==> src/rtl/trigger_link_reset_sequencer.sv <==
// Power-up / reset sequencer for a group of trigger TX links sharing one PLL.
// Walks PLL power-down, PLL reset, lock wait, TX reset and reset-done wait, with retry and fault handling.
module trigger_link_reset_sequencer #(
    parameter int unsigned ILINKS       = 4,
    parameter int unsigned PD_CYCLES    = 96,
    parameter int unsigned RST_CYCLES   = 32,
    parameter int unsigned TXRST_CYCLES = 16,
    parameter int unsigned LOCK_TIMEOUT = 4000,
    parameter int unsigned DONE_TIMEOUT = 4000,
    parameter int unsigned MAX_RETRIES  = 3
) (
    input  logic              clk_40,
    input  logic              reset_i,
    input  logic              force_reset,
    input  logic              pll_lock,
    input  logic              refclk_lost,
    input  logic [ILINKS-1:0] tx_resetdone,
    output logic              pll_powerdown,
    output logic              pll_reset,
    output logic              tx_reset,
    output logic              ready,
    output logic              fault,
    output logic [2:0]        state,
    output logic [1:0]        retry_cnt,
    output logic [7:0]        lock_loss_cnt
);

    typedef enum logic [2:0] {
        S_PWRDN    = 3'd0,
        S_PLLRST   = 3'd1,
        S_WAITLOCK = 3'd2,
        S_TXRST    = 3'd3,
        S_WAITDONE = 3'd4,
        S_READY    = 3'd5,
        S_RETRY    = 3'd6,
        S_FAULT    = 3'd7
    } state_t;

    localparam logic [15:0] PD_LAST    = 16'(PD_CYCLES - 1);
    localparam logic [15:0] RST_LAST   = 16'(RST_CYCLES - 1);
    localparam logic [15:0] TXRST_LAST = 16'(TXRST_CYCLES - 1);
    localparam logic [15:0] LOCK_LAST  = 16'(LOCK_TIMEOUT - 1);
    localparam logic [15:0] DONE_LAST  = 16'(DONE_TIMEOUT - 1);
    localparam logic [1:0]  RETRY_LAST = 2'(MAX_RETRIES - 1);

    logic              r_lock_meta, r_lock_s;
    logic              r_refclk_meta, r_refclk_s;
    logic [ILINKS-1:0] r_done_meta, r_done_s;

    state_t      r_state;
    state_t      w_next;
    logic [15:0] r_timer;
    logic [1:0]  r_retry_cnt;
    logic [7:0]  r_lock_loss_cnt;
    logic        r_pll_powerdown, r_pll_reset, r_tx_reset, r_ready, r_fault;
    logic        w_link_bad;

    always_ff @(posedge clk_40 or posedge reset_i) begin
        if (reset_i) begin
            r_lock_meta   <= 1'b0;
            r_lock_s      <= 1'b0;
            r_refclk_meta <= 1'b0;
            r_refclk_s    <= 1'b0;
            r_done_meta   <= '0;
            r_done_s      <= '0;
        end else begin
            r_lock_meta   <= pll_lock;
            r_lock_s      <= r_lock_meta;
            r_refclk_meta <= refclk_lost;
            r_refclk_s    <= r_refclk_meta;
            r_done_meta   <= tx_resetdone;
            r_done_s      <= r_done_meta;
        end
    end

    assign w_link_bad = !r_lock_s || r_refclk_s;

    always_comb begin
        w_next = r_state;
        if (force_reset) begin
            w_next = S_PWRDN;
        end else begin
            case (r_state)
                S_PWRDN:    if (r_timer == PD_LAST) w_next = S_PLLRST;
                S_PLLRST:   if (r_timer == RST_LAST) w_next = S_WAITLOCK;
                S_WAITLOCK: begin
                    if (r_refclk_s)                 w_next = S_RETRY;
                    else if (r_lock_s)              w_next = S_TXRST;
                    else if (r_timer == LOCK_LAST)  w_next = S_RETRY;
                end
                S_TXRST: begin
                    if (w_link_bad)                 w_next = S_RETRY;
                    else if (r_timer == TXRST_LAST) w_next = S_WAITDONE;
                end
                // Completion wins over a coincident timeout, as lock does in WAITLOCK.
                S_WAITDONE: begin
                    if (w_link_bad)                 w_next = S_RETRY;
                    else if (&r_done_s)             w_next = S_READY;
                    else if (r_timer == DONE_LAST)  w_next = S_RETRY;
                end
                S_READY:    if (w_link_bad) w_next = S_RETRY;
                S_RETRY:    w_next = (r_retry_cnt == RETRY_LAST) ? S_FAULT : S_PWRDN;
                S_FAULT:    w_next = S_FAULT;
                default:    w_next = S_PWRDN;
            endcase
        end
    end

    // Outputs are decoded from the next state so they change on the same edge as r_state.
    always_ff @(posedge clk_40 or posedge reset_i) begin
        if (reset_i) begin
            r_state         <= S_PWRDN;
            r_timer         <= '0;
            r_retry_cnt     <= '0;
            r_lock_loss_cnt <= '0;
            r_pll_powerdown <= 1'b1;
            r_pll_reset     <= 1'b1;
            r_tx_reset      <= 1'b1;
            r_ready         <= 1'b0;
            r_fault         <= 1'b0;
        end else begin
            r_state <= w_next;

            if (force_reset || (w_next != r_state))
                r_timer <= '0;
            else if (r_timer != '1)
                r_timer <= r_timer + 16'd1;

            if (force_reset)
                r_retry_cnt <= '0;
            else if (r_state == S_RETRY && w_next == S_PWRDN)
                r_retry_cnt <= r_retry_cnt + 2'd1;
            else if (r_state != S_READY && w_next == S_READY)
                r_retry_cnt <= '0;

            if (r_state == S_READY && w_next == S_RETRY && r_lock_loss_cnt != '1)
                r_lock_loss_cnt <= r_lock_loss_cnt + 8'd1;

            r_pll_powerdown <= 1'b0;
            r_pll_reset     <= 1'b0;
            r_tx_reset      <= 1'b0;
            r_ready         <= 1'b0;
            r_fault         <= 1'b0;
            case (w_next)
                S_PWRDN, S_RETRY: begin
                    r_pll_powerdown <= 1'b1;
                    r_pll_reset     <= 1'b1;
                    r_tx_reset      <= 1'b1;
                end
                S_PLLRST: begin
                    r_pll_reset <= 1'b1;
                    r_tx_reset  <= 1'b1;
                end
                S_WAITLOCK, S_TXRST: r_tx_reset <= 1'b1;
                S_READY:             r_ready    <= 1'b1;
                S_FAULT: begin
                    r_pll_powerdown <= 1'b1;
                    r_pll_reset     <= 1'b1;
                    r_tx_reset      <= 1'b1;
                    r_fault         <= 1'b1;
                end
                default: ;
            endcase
        end
    end

    assign pll_powerdown = r_pll_powerdown;
    assign pll_reset     = r_pll_reset;
    assign tx_reset      = r_tx_reset;
    assign ready         = r_ready;
    assign fault         = r_fault;
    assign state         = r_state;
    assign retry_cnt     = r_retry_cnt;
    assign lock_loss_cnt = r_lock_loss_cnt;

endmodule

==> config.mk <==
export PLATFORM = ihp-sg13g2
export DESIGN_NAME = trigger_link_reset_sequencer
export DESIGN_NICKNAME = d
export VERILOG_FILES = /design/src/rtl/trigger_link_reset_sequencer.sv
export SDC_FILE = /design/constraint.sdc
export NUM_CORES = 1
export LEC_CHECK = 0
export BUFFER_PORTS_ARGS = -buffer_cell sg13g2_buf_2
export CORE_MARGIN = 25
export CORE_UTILIZATION = 57
export DETAILED_ROUTE_END_ITERATION = 10
export HOLD_SLACK_MARGIN = 0.05
export PLACE_DENSITY = 0.85
export SYNTH_ARGS = -nofsm -noshare
export SYNTH_HDL_FRONTEND = slang
export SYNTH_SLANG_ARGS = --single-unit
==> constraint.sdc <==
create_clock -name clk_40 -period 2.1 [get_ports clk_40]
set_clock_uncertainty 0.15 [all_clocks]
set_input_delay 0.315 -clock clk_40 [delete_from_list [all_inputs] [get_ports clk_40]]
set_output_delay 0.315 -clock clk_40 [all_outputs]
set_load 0.01 [all_outputs]
==> flow_summary.yaml, run 1 <==
setup_path:
  crit_end: "r_timer[0]"
  critical_path_arrival_ns: 1.86
  startpoint_type: "flop"
  critPathKind: "flop to flop"
  r2r_slack_ns: 0.19
  ff2ff_path_depth: 8
  rr_endpoint: "r_timer[0]"
  critPathCaptureType: "flop"
  r2r-start: "r_timer[2]"
  cp-startpoint: "r_timer[2]"
  cp_data_required_time_ns: 2.05
  critPathMaxFanout: 8
synthesis:
  synth_seq_cells: 46
  avgSynthCellArea_um2: 18.1
  synth_top_area_share_pct: 56.0
  syn_area_um2: 4030
  netlist_instances: 222
  yosys_warnings: 1
  synth_ff_type: "dfrbpq_1"
  synth.most_common_cell: "dfrbpq_1"
  synth.area.top_cells: "dfrbpq_1, xnor2_1, and2_1"
  post_synth_most_frequent_cells: "dfrbpq_1, and2_1, inv_1"
  synth_largest_area_cell: "dfrbpq_1"
  syn-num-nets: 231
  yosysSeqAreaShare_pct: 56.0
  ys_types: 31
floorplan:
  die_y_um: 134
  core_um2: 6630
  die_w_um: 134
  start_util_pct: 60.7
  num_rows: 21
  tap_cells: 0
  io_pins: 27
  die-area_um2: 18000
cts:
  cts_resized: 0
  cts.sinks: 46
  h-tree-depth: 3
  numCtsBuffers: 9
  max-clock-path-buffers: 2
  ctsHoldBuffers: 8
  cts_setup_buffers: 0
  cts_tree: "built"
  worstSkewPairLatency_ns: 0.22
  root_buffer: "buf_4"
  clkTransAtPathRegs_ns: 0.05
placement:
  io_buffers: 26
  pre_cts_slack_ns: 0.222
  gp_congestion: 0.505
  post_dp_cell_area_um2: 4310
  dp_hpwl_um: 5150
final_layout:
  regArea_um2: 2250
  area_growth_pct: 13.8
  stdcell_area_um2: 4580
  final_nets: 285
  fillCellCount: 312
  multi_input_area_um2: 1630
  antennaDiodeCount: 0
  drive_above_1_share_pct: 15.6
routing:
  drc: 0
  drtIter0Drc: 102
  highest_layer: "Metal4"
  routed-wl-metal3_um: 2800
  wl_per_cell_um: 24.5
  viasPerCell: 6.27
  wl_um: 6770
  drt_first_pass_iters: 4
  metal2_length_um: 3740
  vias: 1731
  routed-wl-metal4_um: 230
  ant_nets: 0
sta:
  min_period_ns: 1.91
  finalSetupTns_ns: 0
  rsz0062_at_grt: "false"
  finalSetupViolCount: 0
  finalMaxSlewViolations: 0
  max_freq_ghz: 0.525
  finalWorstSetupSlack_ns: 0.194
  hold_viol: 0
  max-slew-margin-rel_pct: 86.4
  period_share_pct: 90.8
  drv_fanout: 0
  worst_pin_slew_ns: 0.342
grt:
  grt_max_degree: 9
  antenna_found_initial: 0
  grt_usage_pct: 5.41
  grt.overflow.total: 0
  grt_pass1_vias: 1823
  grt_pass1_wl_um: 10900
outcome:
  status: "finished, final reports clean"
power_and_ir_drop:
  ir_drop_mv: 3.51
  powerDensity_nw_per_um2: 344
  p_leak_nw: 153
min_path:
  hold_path.class: "flop to flop"
flow_run:
  maxCapViolCount: 0
-- state kept, by name (all words and copies together) (netlist names) --
name,flops
r_timer,16
r_refclk_meta,1
r_lock_s,1
r_lock_meta,1
pll_powerdown,1
retry_cnt,2
pll_reset,1
ready,1
r_done_meta,4
r_done_s,4
lock_loss_cnt,8
fault,1
state,3
tx_reset,1
r_refclk_s,1
-- worst min path at each step --
stage                    from          end  slack [ns]  cells after the start
4_1_cts        r_done_meta[0]  r_done_s[0]        0.05                      0
3_5_place_dp    r_refclk_meta   r_refclk_s        0.03                      0
2_1_floorplan  r_done_meta[0]  r_done_s[0]        0.03                      0
6_report       r_done_meta[0]  r_done_s[0]        0.05                      0
3_3_place_gp   r_done_meta[0]  r_done_s[0]        0.03                      0
5_1_grt        r_done_meta[1]  r_done_s[1]        0.06                      0
-- cell usage in the layout (no fill, tap or decap) --
master and n:
dfrbpq_1 46, buf_2 26, inv_1 20, and2_1 18, nand2_1 17, nor2_1 13, xnor2_1 12, buf_1 12
a21oi_1 10, nand3_1 10, buf_4 9, nor2b_1 8, nor3_1 8, dlygate4sd3_1 8, nand4_1 7, xor2_1 6
nor4_1 5, and3_1 5, a221oi_1 5, a21o_1 5, nand2b_1 4, and4_1 4, or2_1 3, nor2_2 3
nor4_2 3, o21ai_1 2, a22oi_1 2, or4_2 1, or4_1 1, a21oi_2 1, or3_1 1, mux2_1 1
-- area by class of cell --
cell class / count / area share (%)
sequential: 46 / 49.2
multi-input combinational: 155 / 35.7
timing repair buffer: 46 / 9.90
clock buffer: 9 / 2.85
inverter: 18 / 2.14
clock inverter: 2 / 0.238
-- where the power goes --
part           internal [W]  switching, W
clock              0.000160      0.000177
sequential          0.00118    0.00000662
combinational     0.0000232     0.0000254
total               0.00137      0.000210
-- layer usage --
layer / vias to the layer above / global-route usage [%]
Metal4: 0 / 0.206
Metal2: 777 / 14.0
Metal3: 45 / 8.13
Metal5: - / 0
Metal1: 909 / -
-- cells by family after synthesis --
logic type / count (synthesis) / share of synthesized area (%)
AOI/OAI and AO/OA: 25 / 6.98
xor gates and xnor gates: 18 / 6.49
buffers and inverters: 21 / 3.43
DFF: 46 / 56.0
muxes: 1 / 0.451
and+or+nand+nor: 111 / 26.7
-- critical path, cell delays in order (launching register included) --
cell and delay [ns]:
dfrbpq_1 0.22, nand4_1 0.25, nor2_2 0.13, nand3_1 0.09, a221oi_1 0.34, a21oi_2 0.13, nor4_2 0.16, buf_1 0.19
nor2b_1 0.13
-- metrics by stage --
stage	util, %	total power (W)	std cells	hold slack (ns)
after detailed placement	65.0	0.00124	257	0.0348
after CTS	69.1	0.00159	276	0.0504
after global placement	65.0	0.00124	257	0.0336
after floorplan	-	0.00123	222	0.0336
final	69.1	0.00158	276	0.0488
after global routing	69.1	0.00162	276	0.0561
(Power assumes the default switching activity.)
==> inputs of run 2 (changes only) <==
CORE_MARGIN = 24   (was 25)
GPL_ROUTABILITY_DRIVEN = 1   (was unset)
HOLD_SLACK_MARGIN = 0.1   (was 0.05)
==> flow_summary.yaml, run 2 (synthesis results as in run 1) <==
final_layout:
  final_util_pct: 70.1
  drive_above_1_share_pct: 15.5
  final_common_cell: "dfrbpq_1"
  antennaDiodeCount: 0
  final_cell_mix: "dfrbpq_1, buf_2, inv_1"
  largest_reg_flops: 16
  final_nets: 292
  fillCellCount: 307
  area_growth_pct: 16.1
  max_flop_register: "r_timer"
sta:
  max-slew-margin-rel_pct: 86.3
  worst_pin_slew_ns: 0.345
  min_period_ns: 1.94
  finalSetupViolCount: 0
  drv_fanout: 0
  finalMaxSlewViolations: 0
  finalWorstSetupSlack_ns: 0.160
  period_share_pct: 92.4
  rsz0062_at_grt: "false"
  finalSetupTns_ns: 0
  hold_viol: 0
  max_freq_ghz: 0.515
grt:
  antenna_found_initial: 0
  use_metal2_pct: 14.3
  use_metal3_pct: 8.77
  grt.overflow.total: 0
  busiest_layer: "Metal2"
  grt_max_degree: 9
  grt_util_metal4_pct: 0.0263
  grt_pass1_vias: 1785
  grt_pass1_wl_um: 11000
  grt_usage_pct: 5.62
setup_path:
  path_cells: "or4_2 > nor2_2 > nand3_1 > a221oi_1 > a21oi_2 > nor4_2 > buf_1 > nor2b_1"
  startpoint_type: "flop"
  slowest_stage: "a221oi_1"
  critPathCaptureType: "flop"
  r2r-start: "r_timer[12]"
  cp_data_required_time_ns: 2.06
  critPathKind: "flop to flop"
  critPathMaxStageDelay_ns: 0.34
  cp-startpoint: "r_timer[12]"
  critical_path_arrival_ns: 1.90
  critPathMaxFanout: 7
cts:
  cts.sinks: 46
  cts_tree: "built"
  root_buffer: "buf_4"
  cts_resized: 0
  numCtsBuffers: 9
  worstSkewPairLatency_ns: 0.23
  clkTransAtPathRegs_ns: 0.05
  h-tree-depth: 3
  max-clock-path-buffers: 2
power_and_ir_drop:
  powerDensity_nw_per_um2: 341
  seq_power_share_pct: 74.8
  p_leak_nw: 152
  p_comb_share_pct: 3.4
  internal-power_w: 0.00137
  switching_share_pct: 13.9
  finalPower_w: 0.00159
  p_switching_w: 0.000221
  p_clk_share_pct: 21.9
  ir_drop_mv: 3.98
placement:
  gp_congestion: 0.492
  pre_cts_slack_ns: 0.203
  dp_hpwl_um: 4990
  io_buffers: 26
routing:
  wl_per_cell_um: 23.9
  drt_first_pass_iters: 4
  viasPerCell: 6.14
  drc: 0
  drtIter0Drc: 141
  wl_um: 6760
  ant_nets: 0
  vias: 1738
floorplan:
  io_pins: 27
  die-area_um2: 17400
  num_rows: 21
  die_y_um: 132
  tap_cells: 0
  die_w_um: 132
  core_um2: 6670
  start_util_pct: 60.4
min_path:
  hold_start: "force_reset"
  hold_path.class: "input port to flop"
flow_run:
  maxCapViolCount: 0
outcome:
  status: "finished, final reports clean"
run 2: power groups by stage:
stage | Combinational [W] | Clock, W | Sequential, W
after floorplan | 0.0000242 | 0 | 0.00120
after global placement | 0.0000388 | 0 | 0.00120
after detailed placement | 0.0000397 | 0 | 0.00121
after CTS | 0.0000534 | 0.000351 | 0.00119
after global routing | 0.0000590 | 0.000390 | 0.00119
final | 0.0000536 | 0.000349 | 0.00119
run 2: layer usage:
metal / routed length [um] / share of wire [%]
Metal2: 3590 / 53
Metal3: 3080 / 46
Metal4: 91 / 1.3
Metal5: 0 / 0
run 2: area by class of cell:
class | count | area, um2 | share of cell area, %
Sequential cell | 46 | 2250 | 48.2
Inverter | 18 | 98.0 | 2.10
Clock buffer | 9 | 131 | 2.79
Clock inverter | 2 | 10.9 | 0.233
Timing Repair Buffer | 53 | 548 | 11.7
Multi-Input combinational cell | 155 | 1630 | 35.0
run 2: final timing paths:
path                                          to  slack (ns)  depth (start not counted)
max in group asynchronous            r_done_s[3]        1.08                          4
min in group asynchronous               state[0]        0.21                          2
worst max register to register       r_timer[15]        0.16                          8
worst min register to register  lock_loss_cnt[3]        0.15                          1
worst max-delay path                 r_timer[15]        0.16                          8
worst min-delay path                    state[1]        0.11                          2
run 2: timing repair:
item	4_1_cts	5_1_grt
hold buffers	12	0
hold endpoints to repair	12	0
setup buffers	0	1
setup endpoints to repair	0	8
run 2: metrics by stage:
stage,hold slack [ns],std cells,area [um2]
after floorplan,0.0336,222,4030
final,0.113,283,4680
after global routing,0.100,283,4680
after CTS,0.105,282,4660
after detailed placement,0.0367,259,4320
after global placement,0.0343,259,4320
run 2: worst max-delay path: cells and delay by family (launching register included):
family | cells | cell delay, ns
compound gates | 2 | 0.47
buf+inv | 1 | 0.20
flops | 1 | 0.21
simple gates | 5 | 0.80
==> inputs of run 3 (changes only) <==
ABC_AREA = 1   (was unset)
CORE_UTILIZATION = 58   (was 57)
PLACE_DENSITY = 0.86   (was 0.85)
==> flow_summary.yaml, run 3 <==
final_layout:
  area_growth_pct: 13.4
  drive_above_1_share_pct: 19.5
  final_common_cell: "dfrbpq_1"
  antennaDiodeCount: 0
  final_nets: 312
  final_cell_mix: "dfrbpq_1, nand2_1, inv_1"
  max_flop_register: "r_timer"
  largest_reg_flops: 16
setup_path:
  cp_data_required_time_ns: 2.04
  ff2ff_path_depth: 11
  path_delay_family: "simple AND/OR/NAND/NOR gates"
  critPathMaxFanout: 8
  critPathMaxStageDelay_ns: 0.24
  slowest_stage: "buf_1"
  crit_cells: 11
  path_cells: "nand2_2 > nor2_2 > nand2_2 > nor2_2 > nand2_1 > a21oi_1 > nand2_1 > xnor2_1 > nand3_1 > buf_1 > a21oi_2"
  critPathKind: "flop to flop"
  startpoint_type: "flop"
  critical_path_arrival_ns: 1.80
  crit_buf_inv: 1
  critPathCaptureType: "flop"
floorplan:
  die_w_um: 132
  core_um2: 6670
  die-area_um2: 17500
  tap_cells: 0
  die_y_um: 132
  start_util_pct: 61.9
  num_rows: 21
  io_pins: 27
sta:
  hold_viol: 0
  max_freq_ghz: 0.540
  min_period_ns: 1.85
  drv_fanout: 0
  period_share_pct: 88.2
  finalWorstSetupSlack_ns: 0.248
  finalSetupTns_ns: 0
  rsz0062_at_grt: "false"
  finalMaxSlewViolations: 0
  worst_pin_slew_ns: 0.237
  finalSetupViolCount: 0
  max-slew-margin-rel_pct: 90.5
placement:
  pre_cts_slack_ns: 0.289
  io_buffers: 26
  dp_hpwl_um: 4630
  gp_congestion: 0.493
synthesis:
  synth_top_area_share_pct: 54.6
  avgSynthCellArea_um2: 16.8
  netlist_instances: 246
  yosys_warnings: 1
  synth_ff_type: "dfrbpq_1"
  synth_seq_cells: 46
  syn_area_um2: 4130
  syn-num-nets: 255
  synth.most_common_cell: "dfrbpq_1"
  synth_largest_area_cell: "dfrbpq_1"
  ys_types: 23
  post_synth_most_frequent_cells: "dfrbpq_1, nand2_1, inv_1, nor2_1, xnor2_1"
  synth.area.top_cells: "dfrbpq_1, nand2_1, xnor2_1"
  yosysSeqAreaShare_pct: 54.6
cts:
  root_buffer: "buf_4"
  cts_resized: 0
  max-clock-path-buffers: 2
  cts_tree: "built"
  clkTransAtPathRegs_ns: 0.05
  cts_setup_buffers: 0
  ctsHoldBuffers: 12
  numCtsBuffers: 9
  h-tree-depth: 3
  cts.sinks: 46
  worstSkewPairLatency_ns: 0.22
grt:
  grt_pass1_wl_um: 10300
  antenna_found_initial: 0
  grt.overflow.total: 0
  grt_usage_pct: 5.20
  grt_pass1_vias: 1662
  grt_max_degree: 9
routing:
  drt_first_pass_iters: 4
  vias: 1675
  wl_um: 6070
  wl_per_cell_um: 20.0
  viasPerCell: 5.53
  drc: 0
  drtIter0Drc: 98
  ant_nets: 0
min_path:
  hold_path.class: "input port to flop"
  min_path_cells: 2
power_and_ir_drop:
  p_clk_share_pct: 21.3
  p_switching_w: 0.000203
  p_comb_share_pct: 3.0
  switching_share_pct: 12.9
  seq_power_share_pct: 75.7
  powerDensity_nw_per_um2: 336
  ir_drop_mv: 4.33
  internal-power_w: 0.00137
  p_leak_nw: 151
flow_run:
  maxCapViolCount: 0
outcome:
  status: "finished, final reports clean"
-- run 3: changes by cell type in the layout (fill, tap and decap cells not counted), moves of 6 or more --
cell	before	now
and2_1	18	1
nand2_2	0	6
nand2_1	17	43
a21oi_2	1	10
xnor2_1	12	18
nand3_1	10	17
nor2_1	13	25
inv_1	20	27
nand4_1	7	0
-- run 3: cell families (layout without fill, tap and decap cells) --
kind of cell	after synthesis	after routing	synth area share [%]
AND/OR/NAND/NOR	118	118	23.8
flip-flops	46	46	54.6
buffers and inverters	30	87	6.02
XOR/XNOR	22	22	7.73
AO/OA/AOI/OAI	30	30	7.91
-- run 3: power by group through the flow --
stage	registers, W	clock network [W]	logic (W)
6_report	0.00119	0.000336	0.0000474
5_1_grt	0.00119	0.000383	0.0000532
4_1_cts	0.00119	0.000344	0.0000474
3_5_place_dp	0.00121	0	0.0000340
3_3_place_gp	0.00120	0	0.0000335
2_1_floorplan	0.00121	0	0.0000234
-- run 3: area by class of cell --
type	instances	area [um2]
inverters	25	136
flip-flops and latches	46	2250
clock inverters	2	10.9
fillers	315	1980
repair buffers	51	526
clock buffers	9	131
multi-input cells	170	1630
-- run 3: path summary, 6_finish.rpt --
kind / start / to / slack, ns
setup / recovery: r_timer[0] / r_timer[8] / 0.25
hold / removal: force_reset / tx_reset / 0.12
setup reg to reg: r_timer[0] / r_timer[8] / 0.25
hold reg to reg: lock_loss_cnt[7] / lock_loss_cnt[7] / 0.16
max in group asynchronous: reset_i / lock_loss_cnt[7] / 1.09
min in group asynchronous: reset_i / r_timer[2] / 0.21
-- run 3: metal layers --
metal	wire [um]	GRT usage [%]	vias to the layer above
Metal5	0	0	-
Metal4	243	0.0787	0
Metal3	2520	7.68	43
Metal2	3310	13.8	700
Metal1	-	-	932
-- run 3: through the flow --
stage / power, W / instances / hold slack, ns / instance area [um2] / util (%)
2_1_floorplan: 0.00123 / 246 / 0.0336 / 4130 / -
3_3_place_gp: 0.00124 / 280 / 0.0346 / 4350 / 65.2
3_5_place_dp: 0.00124 / 280 / 0.0345 / 4350 / 65.2
4_1_cts: 0.00158 / 303 / 0.108 / 4680 / 70.3
5_1_grt: 0.00163 / 303 / 0.112 / 4680 / 70.3
6_report: 0.00157 / 303 / 0.118 / 4680 / 70.3
